### config.mk
export PLATFORM = asap7
export DESIGN_NAME = mul_div_unit
export DESIGN_NICKNAME = d
export VERILOG_FILES = /design/src/rtl/muldiv_pkg.sv /design/src/rtl/muldiv_step.sv /design/src/rtl/mul_div_unit.sv
export SDC_FILE = /design/constraint.sdc
export NUM_CORES = 1
export LEC_CHECK = 0
export BUFFER_PORTS_ARGS = -buffer_cell BUFx3_ASAP7_75t_R
export CAP_MARGIN = 40
export CELL_PAD_IN_SITES_DETAIL_PLACEMENT = 0
export CELL_PAD_IN_SITES_GLOBAL_PLACEMENT = 1
export CORE_UTILIZATION = 40
export CORNER = TC
export CTS_BUF_LIST = BUFx4_ASAP7_75t_R
export DETAILED_ROUTE_END_ITERATION = 7
export PLACE_DENSITY = 0.7
export SLEW_MARGIN = 30
export SYNTH_ARGS = -nofsm -noshare
export SYNTH_HDL_FRONTEND = slang
export SYNTH_SLANG_ARGS = --single-unit
### constraint.sdc
# times in ps, capacitances in fF
create_clock -name Clock -period 1120 [get_ports Clock]
set_input_delay 112 -clock Clock [delete_from_list [all_inputs] [get_ports Clock]]
set_output_delay 112 -clock Clock [all_outputs]
set_load 1 [all_outputs]
### src/rtl/muldiv_pkg.sv
// Shared types for the multicycle multiply/divide unit.
// Operation encoding matches the controller's Op field; state encoding is exposed for debug.
package muldiv_pkg;

  typedef enum logic [1:0] {
    MULT  = 2'b00,
    MULTU = 2'b01,
    DIV   = 2'b10,
    DIVU  = 2'b11
  } muldiv_op_t;

  typedef enum logic [1:0] {
    IDLE = 2'b00,
    CALC = 2'b01,
    FIX  = 2'b10
  } muldiv_state_t;

endpackage

### src/rtl/muldiv_step.sv
// One iteration of the magnitude datapath: shift-add multiply or restoring divide.
// The divide branch exists only when MULDIV_DIV_EN is defined.
module muldiv_step #(
  parameter int WIDTH = 32
) (
`ifdef MULDIV_DIV_EN
  input  logic             isDiv,
`endif
  input  logic [WIDTH-1:0] accHi,
  input  logic [WIDTH-1:0] accLo,
  input  logic [WIDTH-1:0] operand,
  output logic [WIDTH-1:0] nextHi,
  output logic [WIDTH-1:0] nextLo
);

  logic [WIDTH:0] sum;
`ifdef MULDIV_DIV_EN
  logic [WIDTH:0]   shifted;
  logic [WIDTH-1:0] diff;
  logic             fits;
`endif

  always_comb begin
    // Multiply: accLo holds the remaining multiplier bits, product grows in from the top.
    sum    = {1'b0, accHi} + (accLo[0] ? {1'b0, operand} : '0);
    nextHi = sum[WIDTH:1];
    nextLo = {sum[0], accLo[WIDTH-1:1]};
`ifdef MULDIV_DIV_EN
    shifted = {accHi, accLo[WIDTH-1]};
    fits    = shifted >= {1'b0, operand};
    // Remainder stays below the divisor, so the trial difference fits in WIDTH bits.
    diff    = shifted[WIDTH-1:0] - operand;
    if (isDiv) begin
      nextHi = fits ? diff : shifted[WIDTH-1:0];
      nextLo = {accLo[WIDTH-2:0], fits};
    end
`endif
  end

endmodule

### src/rtl/mul_div_unit.sv
// Multicycle signed/unsigned multiply/divide unit with HI/LO registers for the MIPS core.
// Divide support is compiled in only when MULDIV_DIV_EN is defined.
module mul_div_unit
  import muldiv_pkg::*;
#(
  parameter int WIDTH = 32
) (
  input  logic          Clock,
  input  logic          Reset,
  input  logic          Start,
  input  muldiv_op_t    Op,
  input  logic [WIDTH-1:0] OperandA,
  input  logic [WIDTH-1:0] OperandB,
  input  logic          WriteHi,
  input  logic          WriteLo,
  input  logic [WIDTH-1:0] WriteData,
  output logic          Busy,
  output logic          Done,
  output logic          DivZero,
  output logic [WIDTH-1:0] Hi,
  output logic [WIDTH-1:0] Lo,
  output muldiv_state_t DebugState
);

  // Handshake: Start is taken only while Busy is low; Busy stays high until the
  // cycle Done pulses, and Hi/Lo are valid from that Done cycle onward.

  localparam int CW = $clog2(WIDTH) + 1;
  localparam logic [CW-1:0] LastCount = CW'(WIDTH - 1);

  muldiv_state_t state, nextState;
  logic [CW-1:0]    count;
  logic [WIDTH-1:0] accHi, accLo, operandReg;
  logic [WIDTH-1:0] stepHi, stepLo;
  logic             signA, signB, skipFix;
  logic             signedOp, skipStart;
  logic [WIDTH-1:0] absA, absB;
  logic [2*WIDTH-1:0] product;
`ifdef MULDIV_DIV_EN
  logic             opIsDiv;
  logic [WIDTH-1:0] quotient, remainder;
`endif

  assign signedOp = ~Op[0];
  assign absA = (signedOp && OperandA[WIDTH-1]) ? -OperandA : OperandA;
  assign absB = (signedOp && OperandB[WIDTH-1]) ? -OperandB : OperandB;
`ifdef MULDIV_DIV_EN
  assign skipStart = Op[1] && (OperandB == '0);
`else
  assign skipStart = Op[1];
`endif

  assign Busy       = (state != IDLE);
  assign DebugState = state;

  muldiv_step #(.WIDTH(WIDTH)) step (
`ifdef MULDIV_DIV_EN
    .isDiv   (opIsDiv),
`endif
    .accHi   (accHi),
    .accLo   (accLo),
    .operand (operandReg),
    .nextHi  (stepHi),
    .nextLo  (stepLo)
  );

  always_comb begin
    product = (signA ^ signB) ? -{accHi, accLo} : {accHi, accLo};
`ifdef MULDIV_DIV_EN
    // Truncating division: quotient sign from both operands, remainder follows the dividend.
    quotient  = (signA ^ signB) ? -accLo : accLo;
    remainder = signA ? -accHi : accHi;
`endif
  end

  always_ff @(posedge Clock or posedge Reset) begin
    if (Reset) state <= IDLE;
    else       state <= nextState;
  end

  always_comb begin
    nextState = state;
    case (state)
      IDLE:    if (Start) nextState = skipStart ? FIX : CALC;
      CALC:    if (count == LastCount) nextState = FIX;
      FIX:     nextState = IDLE;
      default: nextState = IDLE;
    endcase
  end

  always_ff @(posedge Clock or posedge Reset) begin
    if (Reset) begin
      count      <= '0;
      accHi      <= '0;
      accLo      <= '0;
      operandReg <= '0;
      signA      <= 1'b0;
      signB      <= 1'b0;
      skipFix    <= 1'b0;
`ifdef MULDIV_DIV_EN
      opIsDiv    <= 1'b0;
`endif
      Done       <= 1'b0;
      DivZero    <= 1'b0;
      Hi         <= '0;
      Lo         <= '0;
    end else begin
      Done    <= 1'b0;
      DivZero <= 1'b0;
      case (state)
        IDLE: begin
          if (WriteHi) Hi <= WriteData;
          if (WriteLo) Lo <= WriteData;
          if (Start) begin
            accHi      <= '0;
            accLo      <= absA;
            operandReg <= absB;
            signA      <= signedOp & OperandA[WIDTH-1];
            signB      <= signedOp & OperandB[WIDTH-1];
            skipFix    <= skipStart;
            count      <= '0;
`ifdef MULDIV_DIV_EN
            opIsDiv    <= Op[1];
`endif
          end
        end
        CALC: begin
          accHi <= stepHi;
          accLo <= stepLo;
          count <= count + 1'b1;
        end
        FIX: begin
          Done <= 1'b1;
`ifdef MULDIV_DIV_EN
          if (skipFix) begin
            DivZero <= 1'b1;
          end else if (opIsDiv) begin
            Hi <= remainder;
            Lo <= quotient;
          end else begin
            {Hi, Lo} <= product;
          end
`else
          if (!skipFix) {Hi, Lo} <= product;
`endif
        end
        default: ;
      endcase
    end
  end

endmodule

==> results of run 1 <==
-- logic make-up after synthesis --
kind of cell	synth area share [%]
AO/OA/AOI/OAI	29.04
XOR/XNOR	12.21
adder cells (fa/ha/maj)	0.8573
buffers and inverters	6.676
flip-flops	31.42
other	0.04216
AND/OR/NAND/NOR	19.75
-- placed cells by master, fill, tap and decap left out, types with 9 or more instances in the layout --
cell	instances
BUFx3	181
OA211x2	66
NOR2x1	45
XNOR2x2	113
OAI21x1	55
AOI211x1	13
OR4x1	9
AO221x1	38
AND2x2	78
OAI22x1	25
INVx1	109
AND3x1	60
XOR2x2	45
OR3x1	62
NAND2x1	73
DFFASRHQNx1	172
AND5x1	13
MAJx2	12
AOI21x1	50
TIEHIx1	172
AND4x1	53
AO21x1	120
AO32x1	33
OA21x2	102
BUFx4	17
OR2x2	43
-- cell type report --
cell class,instances,area [µm²]
Clock inverter,15,1.443
Fill cell,2731,282.6
Tie cell,173,7.567
Sequential cell,172,65.20
Multi-Input combinational cell,1140,128.4
Clock buffer,17,1.735
Tap cell,168,4.899
Timing Repair Buffer,192,18.95
Inverter,110,4.855
-- state kept, by name, summed over array words and instances (netlist names) --
name	cells
accHi	32
Done	1
operandReg	32
signB	1
signA	1
skipFix	1
Lo	32
DebugState	2
accLo	32
count	6
Hi	32
-- path summary, 6_finish.rpt --
kind | endpoint | slack, ps | cells past startpoint
setup / recovery | accHi[25]$_DFFE_PP0P_ | 608 | 11
min in group Clock | DebugState[0]$_DFFE_PP0P_ | 31 | 2
setup reg to reg | accHi[25]$_DFFE_PP0P_ | 608 | 11
max in group asynchronous | Hi[3]$_DFFE_PP0P_ | 947 | 4
hold / removal | accHi[3]$_DFFE_PP0P_ | 24 | 2
hold reg to reg | Lo[7]$_DFFE_PP0P_ | 56 | 1
-- power groups by stage --
stage	clock network, W	registers [W]	logic (W)
6_report	0.000105	0.000436	0.00110
5_1_grt	0.000112	0.000444	0.00115
4_1_cts	0.000106	0.000434	0.00109
3_5_place_dp	0	0.000441	0.00109
3_3_place_gp	0	0.000439	0.00107
2_1_floorplan	0	0.000372	0.000980
-- per-layer routing --
metal  GRT usage, %  up-vias  part of all wire, %
M1                -     5867                    -
M2            26.25     9066                   43
M3            19.77      864                   46
M4            2.839      103                  8.2
M5            2.527        0                  2.5
M6                0        0                    0
M7                0        -                    0
-- worst max-delay path: stages, from the launching register on --
cell         delay (ps)
DFFASRHQNx1         100
BUFx3                50
BUFx16f              34
BUFx16f              30
OR3x1                36
AND2x2               24
AO32x1               47
AO21x1               36
OA211x2              33
OR4x1                40
XNOR2x2              28
OAI22x1              14
-- stage by stage --
stage	area, µm²	std cells
global placement	226.9	1945
floorplan	215.0	1719
detailed placement	228.1	1949
finish	233.0	1987
CTS	231.3	1981
global route	233.0	1987
==> results_dict.tcl, run 1 <==
set metrics [dict create \
    run_status "complete, no violations" \
    synthCells 1548 \
    clk_path_buf_depth 2 \
    m3WireLength_um 2450 \
    layout.nets 1910 \
    ys_top_cells_by_count "DFFASRHQNx1 (172), BUFx2 (124), AO21x1 (121)" \
    core-area_um2 515.6 \
    synth_cell_type_count 36 \
    required_ps 1185 \
    setup_viol 0 \
    slew-limit-headroom_pct 40.91 \
    routedWlPerCell_um 2.674 \
    rsz0062_at_grt "no" \
    cts_resized 0 \
    drv.max_cap_violation_count 0 \
    postSynth.asyncResetShare_pct 100.0 \
    grt-ovfl-total 0 \
    dieArea_um2 613.8 \
    pwr-share-seq_pct 26.6 \
    clk_pin_slew_worst_paths_ps 30 \
    postLayoutSetupSlackWorst_ps 608.1 \
    switching_share_pct 43.42 \
    vias 15900 \
    r2r_start "accLo[0]$_DFFE_PP0P_" \
    p_per_area_nw_per_um2 7030 \
    critPathMaxFanout 30 \
    crit_path_start_kind "flop" \
    cts_root_buf "BUFx4" \
    synth_top_area_cell "DFFASRHQNx1" \
    critPathCaptureType "flop" \
    internal-power_w 0.0009266 \
    seq_area_frac_synth_pct 31.42 \
    synth_seq_cells 172 \
    hold_ws_ps 23.66 \
    p_sw_w 0.0007113 \
    fin_crit_ps 511.9 \
    totalNegativeSetupSlack_ps 0 \
    grt_usage_pct 10.49 \
    worst_pin_slew_ps 189.1 \
    ys_top_cells_by_area "DFFASRHQNx1 (31%), XNOR2x2 (8.7%), AO21x1 (5.1%), OA21x2 (5.0%), BUFx2 (4.4%)" \
    postLayoutCoreUtil_pct 45.19 \
    portBuffers 170 \
    hold_buffers 0 \
    fp.dieH_um 24.78 \
    synth_top_area_share_pct 31.42 \
    wl_m2_um 2289 \
    fmax_mhz 1954 \
    comb_power_share_pct 67.0 \
    diodes 0 \
    total_power_w 0.001638 \
    avgSynthCellArea_um2 0.1340 \
    io_pins 172 \
    ant_nets 0 \
    min_path_type "input port to async pin" \
    yosysWarnings 1 \
    grt_pass1_wl_um 8025 \
    layout-drive-gt1-share_pct 38.54 \
    synth.most_common_cell "DFFASRHQNx1" \
    drt_iter0_markers 454 \
    rows 84 \
    area_delta_synth_final_pct 12.30 \
    die_w_um 24.78 \
    viasPerCell 8.002 \
    grt_max_degree 94 \
    leakagePower_nw 165.1 \
    pre_cts_slack_ps 589.0 \
    htree_levels 4 \
    finClkSkew_ps 6.309 \
    drtPass1Iterations 4 \
    grt_pass1_vias 14310 \
    route.detailed.drc 0 \
    gp_congestion 0.5742 \
    critPathKind "flop to flop" \
    p_clk_share_pct 6.4 \
    drv_slew 0 \
    m4WireLength_um 438 \
    crit_start "accLo[0]$_DFFE_PP0P_" \
    cts.sinks 172 \
    final_hold_viol_count 0 \
    drt-total-wl_um 5313 \
    syn-cell-area_um2 207.5 \
    cts_setup_buffers 0 \
    synth_flop_cell "DFFASRHQNx1" \
    initial_core_util_pct 40.24 \
    cts_inserted_buffers 17 \
    dpl.hpwl_um 4130 \
    cts_tree "built" \
    insertion_delay_ps 87 \
    worst_ir_drop_vdd_mv 1.678 \
    fin_crit_sh_pct 45.70 \
    cp.arrival_ps 577 \
]
No activity file was read; power rests on OpenSTA's default activity.
==> run 2: changes to the inputs <==
--- a/config.mk
+++ b/config.mk
@@ -5,6 +5,7 @@
 export SDC_FILE = /design/constraint.sdc
 export NUM_CORES = 1
 export LEC_CHECK = 0
+export ABC_AREA = 1
 export BUFFER_PORTS_ARGS = -buffer_cell BUFx3_ASAP7_75t_R
 export CAP_MARGIN = 40
 export CELL_PAD_IN_SITES_DETAIL_PLACEMENT = 0
@@ -13,7 +14,7 @@
 export CORNER = TC
 export CTS_BUF_LIST = BUFx4_ASAP7_75t_R
 export DETAILED_ROUTE_END_ITERATION = 7
-export PLACE_DENSITY = 0.7
+export PLACE_DENSITY = 0.74
 export SLEW_MARGIN = 30
 export SYNTH_ARGS = -nofsm -noshare
 export SYNTH_HDL_FRONTEND = slang
==> constraint.sdc (replaced) <==
# times in ps, capacitances in fF
create_clock -name Clock -period 440 [get_ports Clock]
set_input_delay 44 -clock Clock [delete_from_list [all_inputs] [get_ports Clock]]
set_output_delay 44 -clock Clock [all_outputs]
set_load 1 [all_outputs]
==> results_dict.tcl, run 2 <==
set metrics [dict create \
    cts_root_buf "BUFx4" \
    placed_area_um2 252.8 \
    worst_pin_slew_ps 202.0 \
    total_power_w 0.003964 \
    avgSynthCellArea_um2 0.1174 \
    min_path_type "input port to flop" \
    viasPerCell 7.092 \
    crit_start "accLo[0]$_DFFE_PP0P_" \
    final_area_um2 263.7 \
    diodes 0 \
    die_w_um 25.86 \
    postSynth.asyncResetShare_pct 100.0 \
    portBuffers 170 \
    core-area_um2 565.8 \
    cp.arrival_ps 472 \
    grt_busiest_layer "M2" \
    leakagePower_nw 188.4 \
    critPathMaxFanout 42 \
    slew-limit-headroom_pct 36.88 \
    hold_ws_ps 8.161 \
    cts_resized 0 \
    fmax_mhz 2433 \
    final_hold_viol_count 0 \
    reg2regPathDepth 10 \
    layout-drive-gt1-share_pct 27.59 \
    r2r_start "accLo[0]$_DFFE_PP0P_" \
    fp.dieH_um 25.86 \
    synth_seq_cells 172 \
    dpl.cell_count 2407 \
    crit_path_frequent_cell "NAND2x1" \
    grt_max_degree 84 \
    r2r_setup_slack_ps 29 \
    setup_viol 0 \
    synth_top_area_cell "DFFASRHQNx1" \
    p_per_area_nw_per_um2 15030 \
    required_ps 501 \
    drt-total-wl_um 5919 \
    drt_iter0_markers 375 \
    synth_flop_cell "DFFASRHQNx1" \
    dieArea_um2 668.6 \
    grt-ovfl-total 0 \
    drtPass1Iterations 4 \
    final_common_cell "INVx1" \
    route.detailed.drc 0 \
    routedWlPerCell_um 2.328 \
    ant_nets 0 \
    synth_top_area_share_pct 28.64 \
    gp_congestion 0.6308 \
    area_delta_synth_final_pct 15.80 \
    io_pins 172 \
    critPathKind "flop to flop" \
    grt_pass1_vias 16120 \
    insertion_delay_ps 85 \
    crit_path_max_incr_delay_ps 85 \
    cts_tree "built" \
    seq_area_frac_synth_pct 28.64 \
    ys_top_cells_by_area "DFFASRHQNx1 (29%), NOR2x1 (8.2%), OAI21x1 (7.9%), NAND2x1 (6.8%), AOI21x1 (6.3%)" \
    rsz0062_at_grt "no" \
    critPathCaptureType "flop" \
    initial_core_util_pct 40.24 \
    clk_pin_slew_worst_paths_ps 28 \
    clk_path_buf_depth 2 \
    fin_crit_ps 411.0 \
    grt_pass1_wl_um 8975 \
    cts_inserted_buffers 17 \
    drv_slew 0 \
    final_cell_count_no_fill 2543 \
    synth.most_common_cell "INVx1" \
    cts.sinks 172 \
    rows 88 \
    r2r_end "accHi[15]$_DFFE_PP0P_" \
    yosysWarnings 1 \
    worst_ir_drop_vdd_mv 4.295 \
    run_status "complete, no violations" \
    path_cells "BUFx10 -> OR3x1 -> NAND2x1 -> NOR2x1 -> NAND2x1 -> NOR2x1 -> OAI21x1 -> NAND2x1 -> XOR2x2 -> OAI22x1" \
    finClkSkew_ps 5.787 \
    crit_path_start_kind "flop" \
    totalNegativeSetupSlack_ps 0 \
    synthCells 1940 \
    crit_end "accHi[15]$_DFFE_PP0P_" \
    ys_top_cells_by_count "INVx1 (313), NOR2x1 (213), NAND2x1 (178)" \
    use_m4_pct 2.052 \
    fin_crit_sh_pct 93.40 \
    synth_cell_type_count 46 \
    grt_util_m2_pct 27.44 \
    cpMaxStageDelayCell "DFFASRHQNx1" \
    vias 18040 \
    layout.nets 2458 \
    final_cell_mix "INVx1 (309), NOR2x1 (213), BUFx3 (197), NAND2x1 (178)" \
    cts_setup_buffers 0 \
    htree_levels 4 \
    drv.max_cap_violation_count 0 \
    syn-cell-area_um2 227.7 \
    grt_use_m3_pct 20.40 \
    dpl.hpwl_um 4776 \
    grt_usage_pct 10.71 \
]
run 2: per-layer routing:
layer | part of all wire, % | routed length [µm]
M7 | 0 | 0
M6 | 0.051 | 3
M5 | 2.4 | 145
M4 | 6.9 | 410
M3 | 47 | 2791
M2 | 43 | 2567
run 2: kinds of logic (layout without fill, tap and decap cells):
kind of cell    count (synthesis)  count (layout)  synth area share [%]
simple gates                  672             672                 27.47
compound gates                622             622                 30.06
buf+inv                       408             664                 9.259
flops                         172             172                 28.64
xor+xnor                       63              63                 4.444
other cells                     2             173               0.03842
fa+ha+maj                       1               1               0.08965
run 2: how the worst min path moves through the flow:
stage / to / depth (start not counted) / slack, ps / startpoint
after global placement: Lo[15]$_DFFE_PP0P_ / 1 / 59 / Lo[15]$_DFFE_PP0P_
after CTS: Lo[20]$_DFFE_PP0P_ / 4 / 0.2 / WriteData[20]
after detailed placement: Lo[9]$_DFFE_PP0P_ / 1 / 58 / Lo[9]$_DFFE_PP0P_
after floorplan: accLo[14]$_DFFE_PP0P_ / 2 / 51 / OperandA[14]
after global routing: accLo[20]$_DFFE_PP0P_ / 4 / 0.9 / OperandA[20]
final: accLo[28]$_DFFE_PP0P_ / 5 / 8 / OperandA[28]
run 2: final cells by class:
cell class | instances | area (µm²)
fillers | 3110 | 302.1
repair buffers | 313 | 27.34
well taps | 176 | 5.132
flip-flops and latches | 172 | 65.20
multi-input cells | 1358 | 141.3
clock buffers | 20 | 2.041
clock inverters | 12 | 0.9185
tie cells | 173 | 7.567
inverters | 319 | 14.14
run 2: where the power goes:
part	switching (W)	internal, W	leakage (nW)
clock network	0.000171	0.0000920	3.39
registers	0.000246	0.000756	29.8
logic	0.00156	0.00113	155
run 2: stage by stage:
stage | worst slack [ps] | utilization, %
finish | 29.05 | 46.60
global route | 12.41 | 46.60
CTS | 31.51 | 46.38
detailed placement | 36.41 | 44.67
global placement | 40.55 | 44.56
floorplan | 50.63 | -
run 2: critical path: cells and delay by family, from the launching register on:
family,cells,cell delay [ps]
DFF,1,85
and+or+nand+nor,6,184
xor gates and xnor gates,1,33
buffers and inverters,1,43
AOI/OAI and AO/OA,2,29
run 2: what timing repair did:
| item | in CTS | in global routing |
|---|---|---|
| hold buffers | 92 | 11 |
| hold endpoints to repair | 164 | 15 |
| endpoints found under the setup margin | 0 | 0 |
==> run 3: changes to the inputs <==
--- a/config.mk
+++ b/config.mk
@@ -10,11 +10,11 @@
 export CAP_MARGIN = 40
 export CELL_PAD_IN_SITES_DETAIL_PLACEMENT = 0
 export CELL_PAD_IN_SITES_GLOBAL_PLACEMENT = 1
-export CORE_UTILIZATION = 40
+export CORE_UTILIZATION = 44
 export CORNER = TC
 export CTS_BUF_LIST = BUFx4_ASAP7_75t_R
 export DETAILED_ROUTE_END_ITERATION = 7
-export PLACE_DENSITY = 0.74
+export PLACE_DENSITY_LB_ADDON = 0.1
 export SLEW_MARGIN = 30
 export SYNTH_ARGS = -nofsm -noshare
 export SYNTH_HDL_FRONTEND = slang
==> results_dict.tcl, run 3 (synthesized netlist as in run 2, its figures left out) <==
set metrics [dict create \
    grt_pass1_vias 15960 \
    layout.nets 2466 \
    p_sw_w 0.001995 \
    io_pins 172 \
    grt_max_degree 84 \
    p_clk_share_pct 6.8 \
    critPathCaptureType "flop" \
    run_status "complete, no violations" \
    layout-drive-gt1-share_pct 27.83 \
    drt-total-wl_um 5983 \
    grt-ovfl-total 0 \
    die_w_um 24.75 \
    r2r_start "accLo[0]$_DFFE_PP0P_" \
    rows 83 \
    reg2regPathDepth 12 \
    r2r_end "accHi[28]$_DFFE_PP0P_" \
    initial_core_util_pct 44.80 \
    min_to "operandReg[7]$_DFFE_PP0P_" \
    insertion_delay_ps 87 \
    critPathMaxFanout 44 \
    p_per_area_nw_per_um2 15060 \
    final_hold_viol_count 0 \
    route.detailed.drc 0 \
    cp.arrival_ps 492 \
    viasPerCell 7.178 \
    drv_slew 0 \
    fp.dieH_um 24.75 \
    hold_start "OperandB[7]" \
    cts_tree "built" \
    cts_setup_buffers 0 \
    cts.sinks 172 \
    dpl.hpwl_um 4830 \
    internal-power_w 0.001980 \
    holdPathStages 4 \
    fillers 2937 \
    final_cell_mix "INVx1 (309), NOR2x1 (213), BUFx3 (198), NAND2x1 (178)" \
    total_power_w 0.003975 \
    dieArea_um2 612.5 \
    clk_pin_slew_worst_paths_ps 29 \
    setup_viol 0 \
    slew-limit-headroom_pct 47.36 \
    critPathKind "flop to flop" \
    leakagePower_nw 188.8 \
    finClkSkew_ps 6.581 \
    fmax_mhz 2346 \
    portBuffers 170 \
    worst_pin_slew_ps 168.5 \
    routedWlPerCell_um 2.355 \
    rsz0062_at_grt "no" \
    fin_crit_sh_pct 96.87 \
    htree_levels 4 \
    worst_ir_drop_vdd_mv 4.514 \
    switching_share_pct 50.19 \
    area_delta_synth_final_pct 15.94 \
    cts_root_buf "BUFx4" \
    min_path_type "input port to flop" \
    fin_crit_ps 426.2 \
    gp_congestion 0.5931 \
    drt_iter0_markers 273 \
    crit_path_start_kind "flop" \
    ant_nets 0 \
    cts_inserted_buffers 17 \
    pwr-share-seq_pct 25.3 \
    grt_pass1_wl_um 9048 \
    diodes 0 \
    comb_power_share_pct 67.9 \
    vias 18240 \
    drv.max_cap_violation_count 0 \
    core-area_um2 508.3 \
    r2r_setup_slack_ps 14 \
    totalNegativeSetupSlack_ps 0 \
    required_ps 506 \
    final_common_cell "INVx1" \
    clk_path_buf_depth 2 \
    drtPass1Iterations 4 \
    grt_usage_pct 11.86 \
]
run 3: worst max path at each step:
stage	start	to	slack [ps]	cells past startpoint
3_5_place_dp	accLo[0]$_DFFE_PP0P_	accHi[28]$_DFFE_PP0P_	28	12
4_1_cts	accLo[0]$_DFFE_PP0P_	accHi[15]$_DFFE_PP0P_	26	10
2_1_floorplan	accLo[0]$_DFFE_PP0P_	accHi[17]$_DFFE_PP0P_	51	13
5_1_grt	accLo[0]$_DFFE_PP0P_	accHi[25]$_DFFE_PP0P_	2	12
6_report	accLo[0]$_DFFE_PP0P_	accHi[28]$_DFFE_PP0P_	14	12
3_3_place_gp	accLo[0]$_DFFE_PP0P_	accHi[28]$_DFFE_PP0P_	31	12
run 3: area by class of cell:
type	count	area [µm²]	share of cell area, %
multi-input combinational	1358	141.3	53.54
sequential	172	65.20	24.70
timing repair buffer	321	27.80	10.53
inverter	319	14.14	5.357
tie	173	7.567	2.866
tap	166	4.841	1.834
clock buffer	19	1.939	0.7345
clock inverter	13	1.166	0.4418
run 3: critical path: stages (launching register included):
cell and delay, ps:
DFFASRHQNx1 90, BUFx6f 43, OR3x1 53, NAND2x1 36, NOR2x1 33, NAND2x1 26, NOR2x1 20, INVx1 14
NOR2x1 13, OAI21x1 10, NAND2x1 14, AND2x2 22, OAI21x1 12
run 3: timing repair:
item / in CTS / in global routing
endpoints found under the hold margin: 153 / 14
hold buffers: 101 / 10
resized for setup: 0 / 0
run 3: stage by stage:
step | instances | hold slack, ps | setup WS, ps | cell area (µm²) | util, %
floorplan | 2111 | 51.25 | 50.63 | 235.2 | -
global placement | 2395 | 58.07 | 30.64 | 251.7 | 49.53
detailed placement | 2397 | 58.24 | 28.20 | 252.4 | 49.65
CTS | 2530 | 0.06795 | 25.59 | 262.8 | 51.71
global route | 2541 | 0.04196 | 2.413 | 264.0 | 51.94
finish | 2541 | 8.931 | 13.79 | 264.0 | 51.94
run 3: power groups by stage:
stage | Sequential (W) | Clock (W) | Combinational (W)
floorplan | 0.000943 | 0 | 0.00227
global placement | 0.00101 | 0 | 0.00264
detailed placement | 0.00102 | 0 | 0.00267
CTS | 0.00100 | 0.000276 | 0.00269
global route | 0.00102 | 0.000291 | 0.00283
finish | 0.00101 | 0.000272 | 0.00270
run 3: metal layers:
layer | share of wire (%) | GRT usage, % | wire length, µm | vias up
M1 | - | - | - | 6998
M2 | 45 | 31.93 | 2718 | 10160
M3 | 45 | 21.45 | 2668 | 980
M4 | 8.0 | 2.517 | 481 | 101
M5 | 1.9 | 2.420 | 115 | 2
M6 | 0 | 0 | 0 | 0
M7 | 0 | 0 | 0 | -
